The PDK used here is IHP SG13G2 with a modified .lib file: the timing, capacitance and power values were changed, while the .lef, .gds and wire RC files are unchanged. All results below are for the modified .lib, and differ from what the original PDK gives.

==> src/rtl/fifo_burst_reader_if.sv <==
`default_nettype none
// +----------------------------------------------------------------------------+
// | Module  : fifo_burst_reader_if                                             |
// | Purpose : Bundles the burst-control, FIFO read-port and output-stream      |
// |           signals of fifo_burst_reader.                                    |
// | Ports   : start_i/len_i          burst request                             |
// |           fifo_pnding_i/data_i   FIFO head status and word                 |
// |           fifo_pop_o             pop request to the FIFO                   |
// |           m_valid_o/data_o/ready_i  valid/ready output stream              |
// |           busy_o/done_o/count_o  burst status                              |
// | Modports: master = reader engine, slave = FIFO/sink/controller side        |
// | Revision: 1.0  initial release                                             |
// +----------------------------------------------------------------------------+
interface fifo_burst_reader_if #(
  parameter int BITS  = 32,
  parameter int LEN_W = 8
);
  logic             start_i;
  logic [LEN_W-1:0] len_i;
  logic             fifo_pnding_i;
  logic [BITS-1:0]  fifo_data_i;
  logic             fifo_pop_o;
  logic             m_valid_o;
  logic [BITS-1:0]  m_data_o;
  logic             m_ready_i;
  logic             busy_o;
  logic             done_o;
  logic [LEN_W-1:0] count_o;

  modport master (
    input  start_i, len_i, fifo_pnding_i, fifo_data_i, m_ready_i,
    output fifo_pop_o, m_valid_o, m_data_o, busy_o, done_o, count_o
  );

  modport slave (
    output start_i, len_i, fifo_pnding_i, fifo_data_i, m_ready_i,
    input  fifo_pop_o, m_valid_o, m_data_o, busy_o, done_o, count_o
  );
endinterface
`default_nettype wire

==> src/rtl/fifo_burst_reader.sv <==
`default_nettype none
// +----------------------------------------------------------------------------+
// | Module  : fifo_burst_reader                                                |
// | Purpose : Drains a requested number of words from a FIFO read port and     |
// |           delivers them on a valid/ready stream through a 2-entry output   |
// |           buffer, so sink back-pressure never feeds combinationally into   |
// |           the pop request.                                                 |
// | Ports   : clk_i  clock, rising edge                                        |
// |           rst_i  synchronous active-high reset                             |
// |           bus    fifo_burst_reader_if.master (control, FIFO, stream)       |
// | Revision: 1.0  initial release                                             |
// +----------------------------------------------------------------------------+
module fifo_burst_reader #(
  parameter int BITS  = 32,
  parameter int LEN_W = 8
) (
  input  logic                 clk_i,
  input  logic                 rst_i,
  fifo_burst_reader_if.master  bus
);

  typedef enum logic [1:0] {
    S_IDLE  = 2'd0,
    S_RUN   = 2'd1,
    S_DRAIN = 2'd2,
    S_DONE  = 2'd3
  } state_t;

  state_t           state_q,  state_d;
  logic [LEN_W-1:0] len_q,    len_d;
  logic [LEN_W-1:0] popped_q, popped_d;
  logic [LEN_W-1:0] count_q,  count_d;
  logic [1:0]       occ_q,    occ_d;
  logic [BITS-1:0]  buf0_q,   buf0_d;   // oldest entry, drives m_data_o
  logic [BITS-1:0]  buf1_q,   buf1_d;

  logic             pop;
  logic             accept;
  logic [1:0]       occ_after_acc;

  always_comb begin
    state_d  = state_q;
    len_d    = len_q;
    popped_d = popped_q;
    count_d  = count_q;
    occ_d    = occ_q;
    buf0_d   = buf0_q;
    buf1_d   = buf1_q;

    // Pop only depends on registered occupancy, never on m_ready_i.
    // Gated by reset so a burst being aborted does not steal a FIFO word.
    pop    = !rst_i && (state_q == S_RUN) && bus.fifo_pnding_i &&
             (popped_q < len_q) && (occ_q < 2'd2);
    accept = (occ_q != 2'd0) && bus.m_ready_i;

    // Accept shifts the queue first; a popped word then lands in the first
    // free slot behind whatever remains.
    if (accept) begin
      buf0_d = buf1_q;
    end
    occ_after_acc = occ_q - {1'b0, accept};
    if (pop) begin
      if (occ_after_acc == 2'd0) begin
        buf0_d = bus.fifo_data_i;
      end else begin
        buf1_d = bus.fifo_data_i;
      end
      popped_d = popped_q + LEN_W'(1);
    end
    occ_d = occ_after_acc + {1'b0, pop};

    if (accept && (count_q != len_q)) begin
      count_d = count_q + LEN_W'(1);
    end

    case (state_q)
      S_IDLE: begin
        if (bus.start_i) begin
          len_d    = bus.len_i;
          popped_d = '0;
          count_d  = '0;
          state_d  = (bus.len_i != '0) ? S_RUN : S_DONE;
        end
      end
      S_RUN: begin
        if (popped_q == len_q) begin
          state_d = S_DRAIN;
        end
      end
      S_DRAIN: begin
        if (occ_q == 2'd0) begin
          state_d = S_DONE;
        end
      end
      S_DONE: begin
        state_d = S_IDLE;
      end
      default: begin
        state_d = S_IDLE;
      end
    endcase
  end

  always_ff @(posedge clk_i) begin
    if (rst_i) begin
      state_q  <= S_IDLE;
      len_q    <= '0;
      popped_q <= '0;
      count_q  <= '0;
      occ_q    <= 2'd0;
      buf0_q   <= '0;
      buf1_q   <= '0;
    end else begin
      state_q  <= state_d;
      len_q    <= len_d;
      popped_q <= popped_d;
      count_q  <= count_d;
      occ_q    <= occ_d;
      buf0_q   <= buf0_d;
      buf1_q   <= buf1_d;
    end
  end

  assign bus.fifo_pop_o = pop;
  assign bus.m_valid_o  = (occ_q != 2'd0);
  assign bus.m_data_o   = buf0_q;
  assign bus.busy_o     = (state_q != S_IDLE);
  assign bus.done_o     = (state_q == S_DONE);
  assign bus.count_o    = count_q;

endmodule
`default_nettype wire
==> src/flat_wrapper.sv <==
// flat-port wrapper written by rule: the top's interface ports become plain ports
module fifo_burst_reader_flat 
#(
  parameter int BITS  = 32,
  parameter int LEN_W = 8
)
  (clk_i, rst_i, bus_start_i, bus_len_i, bus_fifo_pnding_i, bus_fifo_data_i, bus_m_ready_i, bus_fifo_pop_o, bus_m_valid_o, bus_m_data_o, bus_busy_o, bus_done_o, bus_count_o);
  fifo_burst_reader_if #(.BITS(BITS), .LEN_W(LEN_W)) bus_i ();
  input  logic clk_i;
  input  logic rst_i;
  input wire logic [$bits(bus_i.start_i)-1:0] bus_start_i;
  input wire logic [$bits(bus_i.len_i)-1:0] bus_len_i;
  input wire logic [$bits(bus_i.fifo_pnding_i)-1:0] bus_fifo_pnding_i;
  input wire logic [$bits(bus_i.fifo_data_i)-1:0] bus_fifo_data_i;
  input wire logic [$bits(bus_i.m_ready_i)-1:0] bus_m_ready_i;
  output wire logic [$bits(bus_i.fifo_pop_o)-1:0] bus_fifo_pop_o;
  output wire logic [$bits(bus_i.m_valid_o)-1:0] bus_m_valid_o;
  output wire logic [$bits(bus_i.m_data_o)-1:0] bus_m_data_o;
  output wire logic [$bits(bus_i.busy_o)-1:0] bus_busy_o;
  output wire logic [$bits(bus_i.done_o)-1:0] bus_done_o;
  output wire logic [$bits(bus_i.count_o)-1:0] bus_count_o;
  assign bus_i.start_i = bus_start_i;
  assign bus_i.len_i = bus_len_i;
  assign bus_i.fifo_pnding_i = bus_fifo_pnding_i;
  assign bus_i.fifo_data_i = bus_fifo_data_i;
  assign bus_i.m_ready_i = bus_m_ready_i;
  assign bus_fifo_pop_o = bus_i.fifo_pop_o;
  assign bus_m_valid_o = bus_i.m_valid_o;
  assign bus_m_data_o = bus_i.m_data_o;
  assign bus_busy_o = bus_i.busy_o;
  assign bus_done_o = bus_i.done_o;
  assign bus_count_o = bus_i.count_o;
  fifo_burst_reader #(.BITS(BITS), .LEN_W(LEN_W)) u_core (.clk_i(clk_i), .rst_i(rst_i), .bus(bus_i));
endmodule
==> config.mk <==
export PLATFORM = ihp-sg13g2
export DESIGN_NAME = fifo_burst_reader_flat
export DESIGN_NICKNAME = d
export VERILOG_FILES = /design/src/rtl/fifo_burst_reader_if.sv /design/src/rtl/fifo_burst_reader.sv /design/src/flat_wrapper.sv
export SDC_FILE = /design/constraint.sdc
export NUM_CORES = 1
export LEC_CHECK = 0
export ABC_AREA = 1
export BUFFER_PORTS_ARGS = -buffer_cell sg13g2_buf_2
export CORE_ASPECT_RATIO = 1.25
export CORE_MARGIN = 20
export CORE_UTILIZATION = 50
export DETAILED_ROUTE_END_ITERATION = 10
export GPL_TIMING_DRIVEN = 0
export LIB_FILES = /design/modified/sg13g2_stdcell_typ_1p20V_25C.lib
export PLACE_DENSITY = 0.77
export SLEW_MARGIN = 10
export SYNTH_ARGS = -nofsm -noshare
export SYNTH_HDL_FRONTEND = slang
export SYNTH_SLANG_ARGS = --single-unit
==> constraint.sdc <==
create_clock -name clk_i -period 1.65 [get_ports clk_i]
set_input_delay 0.165 -clock clk_i [delete_from_list [all_inputs] [get_ports clk_i]]
set_output_delay 0.165 -clock clk_i [all_outputs]
set_load 0.05 [all_outputs]
==> ihp-sg13g2_excerpts/config.mk <==
# Excerpt of ihp-sg13g2/config.mk
# A value set with ?= is a default, which the design's own settings replace.
export DONT_USE_CELLS += \
sg13g2_lgcp_1 \
sg13g2_sighold \
sg13g2_slgcp_1 \
sg13g2_dfrbp_2
export MIN_ROUTING_LAYER    ?= Metal2
export MAX_ROUTING_LAYER    ?= Metal5
==> ihp-sg13g2_excerpts/tech.lef <==
# Excerpt of ihp-sg13g2/lef/sg13g2_tech.lef
LAYER Metal1
  TYPE ROUTING ;
  DIRECTION HORIZONTAL ;
  PITCH 0.42 ;
  WIDTH 0.16 ;
END Metal1
LAYER Metal2
  TYPE ROUTING ;
  DIRECTION VERTICAL ;
  PITCH 0.48 ;
  WIDTH 0.20 ;
END Metal2
LAYER Metal3
  TYPE ROUTING ;
  DIRECTION HORIZONTAL ;
  PITCH 0.42 ;
  WIDTH 0.20 ;
END Metal3
LAYER Metal4
  TYPE ROUTING ;
  DIRECTION VERTICAL ;
  PITCH 0.48 ;
  WIDTH 0.20 ;
END Metal4
LAYER Metal5
  TYPE ROUTING ;
  DIRECTION HORIZONTAL ;
  PITCH 0.42 ;
  WIDTH 0.20 ;
END Metal5
# Excerpt of ihp-sg13g2/lef/sg13g2_stdcell.lef
SITE CoreSite
  CLASS CORE ;
  SIZE 0.48 BY 3.78 ;
END CoreSite
==> ihp-sg13g2_excerpts/setRC.tcl <==
# Excerpt of ihp-sg13g2/setRC.tcl
# kohm/um and pF/um, for estimates until the routed wires are extracted.
set_layer_rc -layer Metal2 -resistance 2.53519E-03 -capacitance 1.69121E-04
set_layer_rc -layer Metal3 -resistance 1.54329E-03 -capacitance 1.82832E-04
set_layer_rc -layer Metal4 -resistance 6.31424E-04 -capacitance 1.66454E-04
set_layer_rc -layer Metal5 -resistance 6.84051E-04 -capacitance 8.57431E-05
set_wire_rc -signal -resistance 2.07259E-03 -capacitance 1.73072E-04
set_wire_rc -clock -resistance 2.48603E-03 -capacitance 1.44812E-04
==> ihp-sg13g2_excerpts/modified/cells.lib <==
/* modified .lib: these are not the original PDK's values */
/* An excerpt, not the whole library; the values are the modified ones that the flow read. It holds,
   for a selection of cell families, the type with the most total area after synthesis of run 1.
   Some cells of the worst setup path after layout of run 1 are included. Some of that path's arcs
   have their delay table, with only the index points near the path's slews and loads. Further
   tables are examples, with their first few index points only. Everything else is left out. */
/* /design/modified/sg13g2_stdcell_typ_1p20V_25C.lib (modified) */
library (sg13g2_stdcell_typ_1p20V_25C) {
  delay_model : table_lookup;
  capacitive_load_unit (1,pf);
  leakage_power_unit : "1pW";
  time_unit : "1ns";
  voltage_unit : "1V";
  nom_voltage : 1.2;
  power_lut_template (POWER_7x7ds1) {
    variable_1 : input_transition_time;
    variable_2 : total_output_net_capacitance;
  }
  lu_table_template (TIMING_DELAY_7x7ds1) {
    variable_1 : input_net_transition;
    variable_2 : total_output_net_capacitance;
  }
  power_lut_template (passive_POWER_7x1ds1) {
    variable_1 : input_transition_time;
  }
  cell (sg13g2_a21oi_1) {
    area : 9.072;
    cell_leakage_power : 200.335;
    pin (Y) {
      direction : "output";
      function : "!((A1*A2)+B1)";
      timing () {
        related_pin : "A1";
        timing_sense : negative_unate;
        timing_type : combinational;
        cell_rise (TIMING_DELAY_7x7ds1) {
          index_1 ("0.0186, 0.0966, 0.174");
          index_2 ("0.001, 0.0234, 0.039");
          values ( \
            "0.0881912, 0.335962, 0.505224", \
            "0.136578, 0.396985, 0.567044", \
            "0.163065, 0.44829, 0.620513" \
          );
        }
      }
    }
    pin (A1) {
      direction : "input";
      capacitance : 0.00298378;
      rise_capacitance : 0.00295606;
      fall_capacitance : 0.0030115;
    }
    pin (A2) {
      direction : "input";
      capacitance : 0.003019;
      rise_capacitance : 0.00306486;
      fall_capacitance : 0.00297313;
    }
    pin (B1) {
      direction : "input";
      capacitance : 0.00284951;
      rise_capacitance : 0.00291931;
      fall_capacitance : 0.00277971;
    }
  }
  cell (sg13g2_and3_1) {
    area : 12.7008;
    cell_leakage_power : 290.391;
    pin (X) {
      direction : "output";
      function : "(A*B*C)";
      timing () {
        related_pin : "A";
        timing_sense : positive_unate;
        timing_type : combinational;
        cell_rise (TIMING_DELAY_7x7ds1) {
          index_1 ("0.0186, 0.0966");
          index_2 ("0.001, 0.0234, 0.039");
          values ( \
            "0.118669, 0.218471, 0.276502", \
            "0.160644, 0.26112, 0.319531" \
          );
        }
      }
    }
    pin (A) {
      direction : "input";
      capacitance : 0.00220608;
      rise_capacitance : 0.00219988;
      fall_capacitance : 0.00221226;
    }
    pin (B) {
      direction : "input";
      capacitance : 0.00218754;
      rise_capacitance : 0.00222418;
      fall_capacitance : 0.00215089;
    }
    pin (C) {
      direction : "input";
      capacitance : 0.00219456;
      rise_capacitance : 0.00224165;
      fall_capacitance : 0.00214746;
    }
  }
  cell (sg13g2_buf_1) {
    area : 7.2576;
    cell_leakage_power : 230.563;
    pin (X) {
      direction : "output";
      function : "A";
    }
    pin (A) {
      direction : "input";
      capacitance : 0.00258026;
      rise_capacitance : 0.00261371;
      fall_capacitance : 0.00254682;
    }
  }
  cell (sg13g2_buf_16) {
    area : 45.36;
    pin (X) {
      direction : "output";
      function : "A";
      timing () {
        related_pin : "A";
        timing_sense : positive_unate;
        timing_type : combinational;
        cell_rise (TIMING_DELAY_7x7ds1) {
          index_1 ("0.0186, 0.0966, 0.174");
          index_2 ("0.001, 0.3744");
          values ( \
            "0.0638053, 0.148134", \
            "0.106715, 0.192405", \
            "0.13455, 0.222537" \
          );
        }
      }
    }
    pin (A) {
      direction : "input";
      capacitance : 0.0194369;
      rise_capacitance : 0.0197628;
      fall_capacitance : 0.019111;
    }
  }
  cell (sg13g2_buf_8) {
    area : 23.5872;
    pin (X) {
      direction : "output";
      function : "A";
      timing () {
        related_pin : "A";
        timing_sense : positive_unate;
        timing_type : combinational;
        cell_rise (TIMING_DELAY_7x7ds1) {
          index_1 ("0.0186, 0.0966, 0.174");
          index_2 ("0.001, 0.1872, 0.312");
          values ( \
            "0.0636923, 0.146731, 0.196739", \
            "0.106793, 0.191172, 0.241011", \
            "0.134835, 0.221452, 0.271183" \
          );
        }
      }
    }
    pin (A) {
      direction : "input";
      capacitance : 0.00976499;
      rise_capacitance : 0.00992809;
      fall_capacitance : 0.0096019;
    }
  }
  cell (sg13g2_dfrbpq_1) {
    area : 48.9888;
    cell_leakage_power : 1204.82;
    pin (Q) {
      direction : "output";
      function : "IQ";
    }
    pin (CLK) {
      direction : "input";
      capacitance : 0.00340671;
      rise_capacitance : 0.0036523;
      fall_capacitance : 0.00312018;
      internal_power () {
        rise_power (passive_POWER_7x1ds1) {
          index_1 ("0.0186, 0.0966, 0.174");
          values ( \
            "0.0104945, 0.0101275, 0.0101526" \
          );
        }
      }
    }
    pin (D) {
      direction : "input";
      capacitance : 0.00174613;
      rise_capacitance : 0.00173372;
      fall_capacitance : 0.00175856;
    }
    pin (RESET_B) {
      direction : "input";
      capacitance : 0.00625659;
      rise_capacitance : 0.00626881;
      fall_capacitance : 0.00624641;
    }
    ff (IQ,IQN) {
      clear : "RESET_B'";
      clocked_on : "CLK";
      next_state : "D";
    }
  }
  cell (sg13g2_dfrbpq_2) {
    area : 50.8032;
    pin (Q) {
      direction : "output";
      function : "IQ";
      timing () {
        related_pin : "CLK";
        timing_sense : non_unate;
        timing_type : rising_edge;
        cell_rise (TIMING_DELAY_7x7ds1) {
          index_1 ("0.0186, 0.0966, 0.174");
          index_2 ("0.001, 0.0468, 0.078");
          values ( \
            "0.301462, 0.430641, 0.509047", \
            "0.36905, 0.498213, 0.57656", \
            "0.415287, 0.544421, 0.622694" \
          );
        }
      }
    }
    pin (CLK) {
      direction : "input";
      capacitance : 0.00341824;
      rise_capacitance : 0.00366426;
      fall_capacitance : 0.00313122;
    }
    pin (D) {
      direction : "input";
      capacitance : 0.00175063;
      rise_capacitance : 0.0017384;
      fall_capacitance : 0.00176289;
    }
    pin (RESET_B) {
      direction : "input";
      capacitance : 0.00631079;
      rise_capacitance : 0.00632353;
      fall_capacitance : 0.00630017;
    }
    ff (IQ,IQN) {
      clear : "RESET_B'";
      clocked_on : "CLK";
      next_state : "D";
    }
  }
  cell (sg13g2_inv_1) {
    area : 5.4432;
    cell_leakage_power : 105.845;
    pin (Y) {
      direction : "output";
      function : "!(A)";
      timing () {
        related_pin : "A";
        timing_sense : negative_unate;
        timing_type : combinational;
        cell_rise (TIMING_DELAY_7x7ds1) {
          index_1 ("0.0966, 0.174, 0.3294");
          index_2 ("0.001, 0.0234, 0.039");
          values ( \
            "0.0501901, 0.160498, 0.217151", \
            "0.0623187, 0.202898, 0.266159", \
            "0.077427, 0.26849, 0.348282" \
          );
        }
      }
      internal_power () {
        related_pin : "A";
        rise_power (POWER_7x7ds1) {
          index_1 ("0.0186, 0.0966");
          index_2 ("0.001, 0.0234");
          values ( \
            "0.00107804, 0.0013863", \
            "0.00107772, 0.0012147" \
          );
        }
      }
    }
    pin (A) {
      direction : "input";
      capacitance : 0.00335492;
      rise_capacitance : 0.00341546;
      fall_capacitance : 0.00329438;
    }
  }
  cell (sg13g2_nand2_1) {
    area : 7.2576;
    cell_leakage_power : 116.994;
    pin (Y) {
      direction : "output";
      function : "!(A*B)";
      timing () {
        related_pin : "B";
        timing_sense : negative_unate;
        timing_type : combinational;
        cell_fall (TIMING_DELAY_7x7ds1) {
          index_1 ("0.0186, 0.0966");
          index_2 ("0.001, 0.0234, 0.039");
          values ( \
            "0.038567, 0.140993, 0.211045", \
            "0.0656638, 0.181566, 0.252481" \
          );
        }
      }
      internal_power () {
        related_pin : "B";
        rise_power (POWER_7x7ds1) {
          index_1 ("0.0186, 0.0966");
          index_2 ("0.001, 0.0234, 0.039");
          values ( \
            "0.00161125, 0.00173311, 0.00171273", \
            "0.00148524, 0.00162067, 0.00162496" \
          );
        }
      }
    }
    pin (A) {
      direction : "input";
      capacitance : 0.00305909;
      rise_capacitance : 0.0031033;
      fall_capacitance : 0.00301487;
    }
    pin (B) {
      direction : "input";
      capacitance : 0.00315681;
      rise_capacitance : 0.00328179;
      fall_capacitance : 0.00303181;
    }
  }
  cell (sg13g2_nand3_1) {
    area : 9.072;
    pin (Y) {
      direction : "output";
      function : "!(A*B*C)";
      timing () {
        related_pin : "A";
        timing_sense : negative_unate;
        timing_type : combinational;
        cell_fall (TIMING_DELAY_7x7ds1) {
          index_1 ("0.0186, 0.0966");
          index_2 ("0.001, 0.0234, 0.039");
          values ( \
            "0.0483226, 0.198267, 0.300637", \
            "0.0763627, 0.238789, 0.341741" \
          );
        }
      }
    }
    pin (A) {
      direction : "input";
      capacitance : 0.00305256;
      rise_capacitance : 0.00309068;
      fall_capacitance : 0.00301443;
    }
    pin (B) {
      direction : "input";
      capacitance : 0.00319006;
      rise_capacitance : 0.0033018;
      fall_capacitance : 0.00307831;
    }
    pin (C) {
      direction : "input";
      capacitance : 0.00315792;
      rise_capacitance : 0.00328627;
      fall_capacitance : 0.00302958;
    }
  }
  cell (sg13g2_nor2_1) {
    area : 7.2576;
    cell_leakage_power : 145.945;
    pin (Y) {
      direction : "output";
      function : "!(A+B)";
    }
    pin (A) {
      direction : "input";
      capacitance : 0.00270621;
      rise_capacitance : 0.00268084;
      fall_capacitance : 0.00273157;
    }
    pin (B) {
      direction : "input";
      capacitance : 0.00259796;
      rise_capacitance : 0.00266357;
      fall_capacitance : 0.00253235;
    }
  }
  cell (sg13g2_nor2_2) {
    area : 10.8864;
    pin (Y) {
      direction : "output";
      function : "!(A+B)";
      timing () {
        related_pin : "A";
        timing_sense : negative_unate;
        timing_type : combinational;
        cell_rise (TIMING_DELAY_7x7ds1) {
          index_1 ("0.0966, 0.174");
          index_2 ("0.001, 0.0234");
          values ( \
            "0.0821738, 0.179336", \
            "0.0977134, 0.210556" \
          );
        }
      }
    }
    pin (A) {
      direction : "input";
      capacitance : 0.00516495;
      rise_capacitance : 0.00512426;
      fall_capacitance : 0.00520565;
    }
    pin (B) {
      direction : "input";
      capacitance : 0.00498784;
      rise_capacitance : 0.0051185;
      fall_capacitance : 0.00485718;
    }
  }
  cell (sg13g2_o21ai_1) {
    area : 9.072;
    cell_leakage_power : 157.034;
    pin (Y) {
      direction : "output";
      function : "!((A1+A2)*B1)";
      timing () {
        related_pin : "A1";
        timing_sense : negative_unate;
        timing_type : combinational;
        cell_rise (TIMING_DELAY_7x7ds1) {
          index_1 ("0.0186, 0.0966, 0.174");
          index_2 ("0.001, 0.0234, 0.039");
          values ( \
            "0.0989254, 0.330968, 0.489856", \
            "0.141115, 0.378927, 0.538235", \
            "0.168548, 0.419972, 0.579863" \
          );
        }
      }
    }
    pin (A1) {
      direction : "input";
      capacitance : 0.00333783;
      rise_capacitance : 0.00342954;
      fall_capacitance : 0.00324613;
    }
    pin (A2) {
      direction : "input";
      capacitance : 0.00330719;
      rise_capacitance : 0.00349226;
      fall_capacitance : 0.00312212;
    }
    pin (B1) {
      direction : "input";
      capacitance : 0.00317753;
      rise_capacitance : 0.00326662;
      fall_capacitance : 0.00308844;
    }
  }
  cell (sg13g2_tiehi) {
    area : 7.2576;
    cell_leakage_power : 120.197;
    pin (L_HI) {
      direction : "output";
      function : "1";
    }
  }
  cell (sg13g2_xnor2_1) {
    area : 14.5152;
    cell_leakage_power : 260.988;
    pin (Y) {
      direction : "output";
      function : "!(A^B)";
      timing () {
        related_pin : "A";
        timing_sense : non_unate;
        timing_type : combinational;
        cell_rise (TIMING_DELAY_7x7ds1) {
          index_1 ("0.0186, 0.0966, 0.174");
          index_2 ("0.001, 0.0234");
          values ( \
            "0.0783304, 0.268438", \
            "0.11799, 0.31476", \
            "0.142628, 0.354768" \
          );
        }
      }
    }
    pin (A) {
      direction : "input";
      capacitance : 0.00590288;
      rise_capacitance : 0.00593773;
      fall_capacitance : 0.00586803;
    }
    pin (B) {
      direction : "input";
      capacitance : 0.00534273;
      rise_capacitance : 0.00536509;
      fall_capacitance : 0.00532036;
    }
  }
}
(results with the modified .lib)
Use of the excerpt's cells after synthesis of run 1.
Instances and area: dfrbpq_1 (number 92, area 4507.0 um^2); nand2_1 (number 113, area 820.1 um^2); inv_1 (number 100, area 544.3 um^2); o21ai_1 (number 48, area 435.5 um^2); a21oi_1 (number 45, area 408.2 um^2); nor2_1 (number 52, area 377.4 um^2); nand3_1 (number 40, area 362.9 um^2); buf_1 (number 16, area 116.1 um^2); xnor2_1 (number 7, area 101.6 um^2); nor2_2 (number 5, area 54.4 um^2); buf_8 (number 2, area 47.2 um^2); buf_16 (number 1, area 45.4 um^2); and3_1 (number 2, area 25.4 um^2); tiehi (number 1, area 7.3 um^2); other types (13) (number 82, area 825.5 um^2); total (number 606, area 8678.2 um^2).

Worst setup path after layout of run 1, arc by arc. With extracted wires. A load is pins plus wire; the timer also models wire resistance, so a delay can differ from the table's value at that load.

Path kind: register to register. Launch clock arrival: 0.3714 ns.

Arc by arc: dfrbpq_2 (arc CLK to Q, edges rise to rise, wire delay to the input 0.0000 ns, slew at the input 0.0358 ns, fanout 2, output load 0.0240 pF, cell delay 0.3809 ns); inv_4 (arc A to Y, edges rise to fall, wire delay to the input 0.0006 ns, slew at the input 0.1086 ns, fanout 4, output load 0.0308 pF, cell delay 0.0781 ns); nand2_1 (arc A to Y, edges fall to rise, wire delay to the input 0.0002 ns, slew at the input 0.0554 ns, fanout 1, output load 0.0072 pF, cell delay 0.0585 ns); nand2_1 (arc B to Y, edges rise to fall, wire delay to the input 0.0001 ns, slew at the input 0.0582 ns, fanout 2, output load 0.0258 pF, cell delay 0.1720 ns); nor2_2 (arc A to Y, edges fall to rise, wire delay to the input 0.0005 ns, slew at the input 0.1698 ns, fanout 1, output load 0.0089 pF, cell delay 0.1362 ns); nand2_2 (arc B to Y, edges rise to fall, wire delay to the input 0.0001 ns, slew at the input 0.0887 ns, fanout 1, output load 0.0081 pF, cell delay 0.0795 ns); nand2_2 (arc A to Y, edges fall to rise, wire delay to the input 0.0001 ns, slew at the input 0.0468 ns, fanout 1, output load 0.0092 pF, cell delay 0.0445 ns); nand2_2 (arc A to Y, edges rise to fall, wire delay to the input 0.0001 ns, slew at the input 0.0395 ns, fanout 2, output load 0.0117 pF, cell delay 0.0639 ns); nand2_2 (arc A to Y, edges fall to rise, wire delay to the input 0.0001 ns, slew at the input 0.0642 ns, fanout 4, output load 0.0284 pF, cell delay 0.0869 ns); buf_1 (arc A to X, edges rise to rise, wire delay to the input 0.0006 ns, slew at the input 0.0824 ns, fanout 1, output load 0.0111 pF, cell delay 0.1217 ns); nor2_2 (arc B to Y, edges rise to fall, wire delay to the input 0.0002 ns, slew at the input 0.0627 ns, fanout 1, output load 0.0105 pF, cell delay 0.0617 ns); inv_2 (arc A to Y, edges fall to rise, wire delay to the input 0.0002 ns, slew at the input 0.0814 ns, fanout 2, output load 0.0187 pF, cell delay 0.0812 ns); buf_8 (arc A to X, edges rise to rise, wire delay to the input 0.0003 ns, slew at the input 0.0685 ns, fanout 2, output load 0.0291 pF, cell delay 0.1038 ns); buf_16 (arc A to X, edges rise to rise, wire delay to the input 0.0006 ns, slew at the input 0.0335 ns, fanout 5, output load 0.0762 pF, cell delay 0.0885 ns); buf_16 (arc A to X, edges rise to rise, wire delay to the input 0.0016 ns, slew at the input 0.0368 ns, fanout 3, output load 0.0422 pF, cell delay 0.0829 ns); nand3_1 (arc A to Y, edges rise to fall, wire delay to the input 0.0007 ns, slew at the input 0.0282 ns, fanout 1, output load 0.0143 pF, cell delay 0.1419 ns); inv_1 (arc A to Y, edges fall to rise, wire delay to the input 0.0003 ns, slew at the input 0.1545 ns, fanout 1, output load 0.0119 pF, cell delay 0.1239 ns); nor3_2 (arc C to Y, edges rise to fall, wire delay to the input 0.0002 ns, slew at the input 0.1003 ns, fanout 1, output load 0.0031 pF, cell delay 0.0624 ns).

Arrival: 2.3462 ns. Required time: 1.7803 ns. Slack: -0.5659 ns.

(results with the modified .lib)
==> flow_summary.toml, run 1 <==
[run_status]
status = "complete, but fails checks"
violations = "max-fanout violations, negative setup slack"

[pwr]
p_leak_nw = 715
power.density_mw_per_mm2 = 470
vdd_drop_max_mv = 11.1
totalPowerFinal_mw = 6.33

[sta]
finalCritPeriodShare = 1.34
hold_violations = 0
setup_viol = 84
relSlewSlack = 0.838
report.final.slew_viol_count = 0
tightestPinTransition_ps = 407
fmax_ghz = 0.451
setup_ws_ps = -566
period_needed_ps = 2220
rsz0062_at_grt = "yes"
clock_skew_ps = 13.6
drv_fanout = 1

[floorplanning]
die_area_mm2 = 0.0296
nWellTaps = 0
die_y_um = 187
die_w_um = 158
core_mm2 = 0.0169
io_pins = 89
start_util = 0.514
fp-row-count = 38

[global_routing]
antenna_found_initial = 0
grt_max_degree = 17
grt_pass1_vias = 4887
grt_pass1_wl_mm = 33.4
grt_usage = 0.100
grt_overflow = 0

[synthesis]
synth_warnings = 1
netlist_area_mm2 = 0.00868
ys_ff_latch = 92
ys_seq_area_frac = 0.519
syn-instance-count = 606
ys_types = 27
avgSynthCellArea_um2 = 14.3
synthFlopType = "dfrbpq_1"

[drt]
wl_per_cell_um = 26.4
drtIter0Drc = 476
ant_nets = 0
vias = 5220
routed_wl_mm = 24.1
firstDrtPassIters = 4
post-route-drc-count = 0
routed_via_density = 5.73

[final_layout]
instances_no_fill = 911
diodes = 0
syn2layout_area_growth_pct = 55.1
fin_area_mm2 = 0.0135
fin_util = 0.797
fin_nets = 943
drive_gt1_frac = 0.380

[critical_path]
critPathLaunchType = "register"
crit_fanout = 5
cp-startpoint = "u_core.popped_q[2]"
critPathKind = "reg2reg"
slowest_delay_ps = 380
reg2reg_depth = 17
worstSetupEndpointType = "register"
cpMaxStageDelayCell = "dfrbpq_2"
worst_path_most_repeated_cell = "nand2_2"
crit_chain = "inv_4 -> nand2_1 -> nand2_1 -> nor2_2 -> nand2_2 -> nand2_2 -> nand2_2 -> nand2_2 -> buf_1 -> nor2_2 -> inv_2 -> buf_8 -> buf_16 -> buf_16 -> nand3_1 -> inv_1 -> nor3_2"
required_ps = 1780
cp.arrival_ps = 2350
r2r-start = "u_core.popped_q[2]"

[clock_network]
htreeDepth = 4
cts_tree = "done"
cts_inserted_buffers = 17
clkLatencyLatePin_ps = 370
clkTransAtPathRegs_ps = 40
clock_path_buffers = 2
clock-sinks = 92
clock-root-buffer = "buf_8"

[min_path]
worstHoldPathType = "in2reg"
hold_start = "bus_fifo_data_i[1]"
holdPathStages = 3

[placed_design]
dp_worst_setup_slack_ps = -998
dp_hpwl_mm = 14.7
placedCellCount = 814
gp_congestion = 0.524
portBuffers = 87
dpl_cell_area_mm2 = 0.0105

[job]
drv_cap = 0
==> final timing paths <==
path,endpoint,slack (ps)
setup / recovery,u_core.bus.m_data_o[23],-570
hold / removal,u_core.bus.m_data_o[1],50
setup reg to reg,u_core.bus.m_data_o[23],-570
hold reg to reg,u_core.buf1_q[16],550
==> sequential cells by signal, summed over array words and instances (netlist names) <==
name                 cells
u_core.buf1_q           32
u_core.bus.count_o       8
u_core.bus.m_data_o     32
u_core.len_q             8
u_core.occ_q             2
u_core.popped_q          8
u_core.state_q           2
==> power by group <==
| part | switching (mW) | total, mW | internal, mW |
|---|---|---|---|
| Combinational | 0.460 | 0.765 | 0.304 |
| Sequential | 0.0432 | 3.02 | 2.97 |
| Clock | 0.814 | 2.55 | 1.73 |
==> critical path, delay by kind of cell (launching register included) <==
kind | cells | cell delay (ps)
buf+inv | 7 | 670
flops | 1 | 380
simple gates | 10 | 900
==> cell type report <==
type | instances | area [µm²]
Inverter | 105 | 635
Fill cell | 585 | 3430
Clock inverter | 4 | 21.8
Sequential cell | 92 | 4560
Tie cell | 92 | 668
Timing Repair Buffer | 187 | 2390
Buffer | 27 | 510
Multi-Input combinational cell | 376 | 3850
Clock buffer | 28 | 829
==> placed cells by master, fill, tap and decap left out, drive strengths merged <==
| cell type | Yosys | final |
|---|---|---|
| a21o | 4 | 4 |
| a21oi | 45 | 45 |
| a22oi | 1 | 1 |
| and3 | 2 | 2 |
| buf | 32 | 241 |
| dfrbpq | 92 | 92 |
| dlygate4sd3 | 0 | 1 |
| inv | 105 | 109 |
| nand2 | 115 | 115 |
| nand2b | 6 | 6 |
| nand3 | 40 | 40 |
| nand4 | 3 | 3 |
| nor2 | 57 | 57 |
| nor2b | 6 | 6 |
| nor3 | 39 | 39 |
| nor4 | 3 | 3 |
| o21ai | 48 | 48 |
| tiehi | 1 | 92 |
| xnor2 | 7 | 7 |
==> stage by stage <==
step	hold slack (ps)	setup TNS (ps)
floorplan	344	-3120
global placement	361	-18480
detailed placement	366	-61400
CTS	31.6	-22660
global route	44.0	-45330
finish	51.5	-35820
==> synthesized netlist by cell type, types with 2 or more instances <==
master / n / area share
nor3_2: 3 / 0.0056
buf_2: 8 / 0.0084
dfrbpq_1: 92 / 0.52
nand3_1: 40 / 0.042
nor2_2: 5 / 0.0063
o21ai_1: 48 / 0.050
xnor2_1: 7 / 0.012
and3_1: 2 / 0.0029
inv_2: 4 / 0.0033
nor4_1: 3 / 0.0038
buf_1: 16 / 0.013
nand2_2: 2 / 0.0025
buf_8: 2 / 0.0054
a21oi_1: 45 / 0.047
nand2b_1: 6 / 0.0063
nor2b_1: 6 / 0.0063
nand4_1: 3 / 0.0038
nor3_1: 36 / 0.038
a21o_1: 4 / 0.0059
nor2_1: 52 / 0.043
inv_1: 100 / 0.063
nand2_1: 113 / 0.095
buf_4: 5 / 0.0084
==> kinds of logic (layout without fill, tap and decap cells) <==
group,after synthesis,count (layout),synth area share
xor gates and xnor gates,7,7,0.0117
DFF,92,92,0.519
other,1,92,0.000836
and+or+nand+nor,271,271,0.255
AOI/OAI and AO/OA,98,98,0.104
buffers and inverters,137,351,0.109
==> per-layer routing <==
layer | wire length [µm] | GRT usage | part of all wire | vias up
Metal5 | 18 | 0 | 0.00075 | -
Metal4 | 2230 | 0.00358 | 0.093 | 2
Metal3 | 8950 | 0.138 | 0.37 | 301
Metal2 | 12900 | 0.271 | 0.53 | 2422
Metal1 | - | - | - | 2495
==> timing repair <==
item	in CTS	in global routing
resized for setup	188	84
setup endpoints to repair	88	87
setup buffers	45	45
hold endpoints to repair	2	0
hold buffers	1	0
pin swaps	49	45
No activity file was read; power rests on OpenSTA's default activity.
==> run 2, diff against run 1 <==
==> constraint.sdc (replaced) <==
create_clock -name clk_i -period 1.65 [get_ports clk_i]
set_input_delay 0.0825 -clock clk_i [delete_from_list [all_inputs] [get_ports clk_i]]
set_output_delay 0.0825 -clock clk_i [all_outputs]
set_load 0.05 [all_outputs]
(results with the modified .lib)
==> flow_summary.toml, run 2 (synthesis gave the netlist of run 1 again) <==
[run_status]
violations = "max-fanout violations, negative setup slack"
status = "complete, but fails checks"

[min_path]
holdPathStages = 3
min_to = "u_core.bus.m_data_o[19]"
hold_start = "bus_fifo_data_i[19]"
worstHoldPathType = "in2reg"

[sta]
period_needed_ps = 2320
clock_skew_ps = 4.38
setup_viol = 83
tightestPinTransition_ps = 409
report.final.slew_viol_count = 0
hold_violations = 0
finalCritPeriodShare = 1.41
rsz0062_at_grt = "yes"
drv_fanout = 1
holdWs_ps = 13.3
relSlewSlack = 0.837
setup_ws_ps = -669
fmax_ghz = 0.431

[drt]
wl_per_cell_um = 25.2
wl_metal2_mm = 12.9
dr.max_layer_used = "Metal5"
ant_nets = 0
post-route-drc-count = 0
routed_via_density = 5.61
wl_metal3_mm = 8.61
routed_wl_mm = 23.3
firstDrtPassIters = 5
vias = 5199
drtIter0Drc = 437
metal4_length_mm = 1.83

[critical_path]
reg2reg_depth = 14
critPathKind = "reg2reg"
cp.arrival_ps = 2370
crit_cells = 14
crit_family = "simple AND/OR/NAND/NOR gates"
critPathLaunchType = "register"
timing.rr.end = "u_core.buf1_q[15]"
slowest_delay_ps = 370
worstSetupEndpointType = "register"
required_ps = 1700
cpMaxStageDelayCell = "dfrbpq_2"
critPathBufInv = 6
r2r_slack_ps = -670
crit_chain = "inv_1 -> nand2_1 -> o21ai_1 -> nor3_2 -> nand2_2 -> nand2_2 -> inv_4 -> nand2_2 -> buf_8 -> buf_16 -> buf_16 -> buf_16 -> o21ai_1 -> a21oi_1"
crit_fanout = 6
r2r-start = "u_core.popped_q[5]"

[final_layout]
num-fill-cells = 594
fin_area_mm2 = 0.0136
diodes = 0
fin_nets = 959
final_common_cell = "buf_2"
drive_gt1_frac = 0.346
instances_no_fill = 927
final_cell_mix = "buf_2 (102), nand2_1 (99), tiehi (92), inv_1 (91), buf_1 (74)"
syn2layout_area_growth_pct = 56.2

[floorplanning]
nWellTaps = 0
die_y_um = 187
die_area_mm2 = 0.0296
die_w_um = 158
io_pins = 89
start_util = 0.514
core_mm2 = 0.0169
fp-row-count = 38

[pwr]
power.density_mw_per_mm2 = 467
totalPowerFinal_mw = 6.33
p_leak_nw = 703
vdd_drop_max_mv = 12.7

[clock_network]
clock-root-buffer = "buf_8"
clkTransAtPathRegs_ps = 40
cts_inserted_buffers = 17
htreeDepth = 4
clock_path_buffers = 2
clkLatencyLatePin_ps = 370
clock-sinks = 92
cts_tree = "done"

[placed_design]
dp_worst_setup_slack_ps = -998
dpl_cell_area_mm2 = 0.0105
gp_congestion = 0.524
placedCellCount = 814
dp_hpwl_mm = 14.7
portBuffers = 87

[global_routing]
grt_pass1_vias = 5009
grt_usage = 0.103
grt_overflow = 0
antenna_found_initial = 0
grt_max_degree = 17
grt_pass1_wl_mm = 34.5

[job]
drv_cap = 0
==> run 2: final cells by class <==
class,count,area [µm²],share of cell area
Timing Repair Buffer,201,2510,0.185
Multi-Input combinational cell,376,3800,0.280
Buffer,29,557,0.0411
Clock inverter,4,21.8,0.00161
Clock buffer,28,829,0.0612
Tie cell,92,668,0.0492
Sequential cell,92,4550,0.336
Inverter,105,622,0.0459
==> run 2: through the flow <==
stage,TNS [ps],utilization
floorplan,-3120,-
global placement,-18480,0.611
detailed placement,-61400,0.624
CTS,-22750,0.788
global route,-46600,0.803
finish,-36060,0.803
==> run 2: per-layer routing <==
layer   vias up  track usage
Metal1     2527            -
Metal2     2386        0.280
Metal3      282        0.140
Metal4        4      0.00507
Metal5        -            0
==> run 2: repair_timing <==
item / CTS / global route
gates resized for setup: 192 / 38
hold buffers: 25 / 0
pin swaps: 48 / 31
setup buffers: 45 / 29
setup endpoints to repair: 88 / 87
hold endpoints to repair: 25 / 0
==> run 2: worst max path at each step <==
stage | slack, ps | from | to
2_1_floorplan | -220 | u_core.bus.count_o[5] | u_core.bus.count_o[7]
3_3_place_gp | -360 | u_core.len_q[6] | u_core.popped_q[7]
3_5_place_dp | -1000 | u_core.len_q[6] | u_core.buf1_q[20]
4_1_cts | -380 | u_core.popped_q[6] | u_core.buf1_q[20]
5_1_grt | -800 | u_core.len_q[7] | u_core.buf1_q[15]
6_report | -670 | u_core.popped_q[5] | u_core.buf1_q[15]
==> run 2: report_power, final <==
group / internal (mW) / switching, mW / total [mW]
sequential: 2.97 / 0.0424 / 3.01
clock: 1.73 / 0.822 / 2.55
combinational: 0.320 / 0.447 / 0.766
total: 5.02 / 1.31 / 6.33
==> run 2: worst min-delay path, stage by stage <==
cell    delay [ps]
buf_2           70
nor2_1         100
nor3_2          70
==> run 3, diff against run 2 <==
--- a/config.mk
+++ b/config.mk
@@ -5,7 +5,6 @@
 export SDC_FILE = /design/constraint.sdc
 export NUM_CORES = 1
 export LEC_CHECK = 0
-export ABC_AREA = 1
 export BUFFER_PORTS_ARGS = -buffer_cell sg13g2_buf_2
 export CORE_ASPECT_RATIO = 1.25
 export CORE_MARGIN = 20
@@ -13,7 +12,7 @@
 export DETAILED_ROUTE_END_ITERATION = 10
 export GPL_TIMING_DRIVEN = 0
 export LIB_FILES = /design/modified/sg13g2_stdcell_typ_1p20V_25C.lib
-export PLACE_DENSITY = 0.77
+export PLACE_DENSITY = 0.76
 export SLEW_MARGIN = 10
 export SYNTH_ARGS = -nofsm -noshare
 export SYNTH_HDL_FRONTEND = slang
==> constraint.sdc (replaced) <==
create_clock -name clk_i -period 1.65 [get_ports clk_i]
set_input_delay 0.0825 -clock clk_i [delete_from_list [all_inputs] [get_ports clk_i]]
set_output_delay 0.0825 -clock clk_i [all_outputs]
set_load 0.02 [all_outputs]
(results with the modified .lib)
==> flow_summary.toml, run 3 <==
[min_path]
worstHoldPathType = "in2reg"
holdPathStages = 3

[critical_path]
cpMaxStageDelayCell = "dfrbpq_1"
critPathLaunchType = "register"
reg2reg_depth = 10
crit_cells = 10
worstSetupEndpointType = "register"
cp.arrival_ps = 2490
slowest_delay_ps = 350
worst_path_most_repeated_cell = "buf_16"
crit_family = "compound AO/OA/AOI/OAI gates"
required_ps = 1730
crit_chain = "inv_1 -> a22oi_1 -> and4_1 -> a221oi_1 -> buf_2 -> buf_8 -> buf_16 -> buf_16 -> nand3_1 -> a21oi_2"
critPathKind = "reg2reg"
critPathBufInv = 5
crit_fanout = 4

[synthesis]
yosysMostFrequentCell = "dfrbpq_1"
syn-instance-count = 491
yosysTopAreaCell = "dfrbpq_1"
synth_top_area_frac = 0.492
ys_types = 34
netlist_area_mm2 = 0.00916
synth_warnings = 1
synthFlopType = "dfrbpq_1"
avgSynthCellArea_um2 = 18.7
ys_ff_latch = 92
yosys-top-cells-area = "dfrbpq_1 (49%), mux2_1 (13%), a21oi_2 (4.8%), nor2b_1 (4.4%), nand2b_1 (3.8%)"
ys_top_cells_by_count = "dfrbpq_1 (92), mux2_1 (64), nor2b_1 (44)"
ys_seq_area_frac = 0.492

[pwr]
p_leak_nw = 833
totalPowerFinal_mw = 6.15
vdd_drop_max_mv = 5.40
power.density_mw_per_mm2 = 451

[drt]
firstDrtPassIters = 4
post-route-drc-count = 0
vias = 4240
routed_via_density = 5.29
wl_per_cell_um = 25.3
drtIter0Drc = 270
wl_metal2_mm = 11.7
metal4_length_um = 918
routed_wl_mm = 20.3
wl_metal3_mm = 7.72
ant_nets = 0

[global_routing]
antenna_found_initial = 0
grt_overflow = 0
grt_max_degree = 17
grt_pass1_wl_mm = 30.3
grt_pass1_vias = 4370
grt_usage = 0.0871

[sta]
report.final.slew_viol_count = 0
holdWs_ps = 8.30
hold_violations = 0
drv_fanout = 1
setup_ws_ps = -761
tightestPinTransition_ps = 346
finalCritPeriodShare = 1.46
setup_viol = 84
relSlewSlack = 0.862
rsz0062_at_grt = "yes"
clock_skew_ps = 13.1
tns_ps = -49340
period_needed_ps = 2410
fmax_ghz = 0.415

[final_layout]
final_common_cell = "buf_2"
drive_gt1_frac = 0.334
instances_no_fill = 802
fin_nets = 834
num-fill-cells = 671
fin_util = 0.767
fin_area_mm2 = 0.0136
multi_input_area_mm2 = 0.00419
diodes = 0
seq_area_mm2 = 0.00455
syn2layout_area_growth_pct = 48.8
final_cell_mix = "buf_2 (101), tiehi (92), dfrbpq_1 (68), mux2_1 (64), buf_1 (60)"

[floorplanning]
nWellTaps = 0
fp-row-count = 39
core_mm2 = 0.0178
start_util = 0.516
io_pins = 89
die_w_um = 161
die_area_mm2 = 0.0308
die_y_um = 191

[clock_network]
clock_path_buffers = 2
cts_tree = "done"
clkLatencyLatePin_ps = 370
cts_inserted_buffers = 17
clkTransAtPathRegs_ps = 40
clock-sinks = 92
clock-root-buffer = "buf_8"
htreeDepth = 4

[placed_design]
placedCellCount = 698
dpl_cell_area_mm2 = 0.0108
portBuffers = 88
dp_hpwl_mm = 14.0
gp_congestion = 0.530
dp_worst_setup_slack_ps = -1310

[run_status]
violations = "max-fanout violations, negative setup slack"
status = "complete, but fails checks"

[job]
drv_cap = 0
run 3: changes by cell type in the layout (fill, tap and decap cells not counted), moves of 25 or more:
| cell | change |
|---|---|
| inv_1 | -71 |
| mux2_1 | +64 |
| nand2_1 | -84 |
| nand2b_1 | +32 |
| nand3_1 | -25 |
| nor2_2 | -34 |
| nor2b_1 | +35 |
| nor3_2 | -36 |
| o21ai_1 | -41 |
run 3: worst paths after layout:
check                 startpoint  slack [ps]                 end
max           u_core.popped_q[4]        -760  u_core.popped_q[5]
min          bus_fifo_data_i[28]           8   u_core.buf1_q[28]
max reg2reg   u_core.popped_q[4]        -760  u_core.popped_q[5]
min reg2reg     u_core.buf1_q[2]         560    u_core.buf1_q[2]
run 3: per-layer routing:
metal | vias up | part of all wire | GRT usage
Metal1 | 2236 | - | -
Metal2 | 1886 | 0.57 | 0.241
Metal3 | 118 | 0.38 | 0.120
Metal4 | 0 | 0.045 | 0.00193
Metal5 | - | 0 | 0
run 3: power by group:
| group | switching (mW) | internal [mW] |
|---|---|---|
| clock | 0.799 | 1.73 |
| sequential | 0.0336 | 2.96 |
| combinational | 0.299 | 0.330 |
| total | 1.13 | 5.01 |
run 3: cell families after synthesis:
logic type      share of synthesized area
simple gates                        0.199
buf+inv                            0.0618
xor+xnor                           0.0301
compound gates                     0.0893
other cells                      0.000792
flops                               0.492
mux                                 0.127
run 3: tightest hold or removal path, delay by kind of cell:
| family | cells | cell delay [ps] |
|---|---|---|
| buffers and inverters | 1 | 80 |
| AO/OA/AOI/OAI | 1 | 100 |
| AND/OR/NAND/NOR | 1 | 40 |
run 3: area by class of cell:
type | count | area share
flip-flops and latches | 92 | 0.334
multi-input cells | 349 | 0.308
repair buffers | 192 | 0.197
clock buffers | 28 | 0.0608
tie cells | 92 | 0.0490
plain buffers | 29 | 0.0435
inverters | 16 | 0.00639
clock inverters | 4 | 0.00160
run 3: repair_timing:
| action | 4_1_cts | 5_1_grt |
|---|---|---|
| pin swaps | 35 | 29 |
| hold buffers | 28 | 0 |
| endpoints found under the setup margin | 91 | 85 |
| hold endpoints to repair | 41 | 0 |
| gates resized for setup | 107 | 35 |
| setup buffers | 30 | 22 |
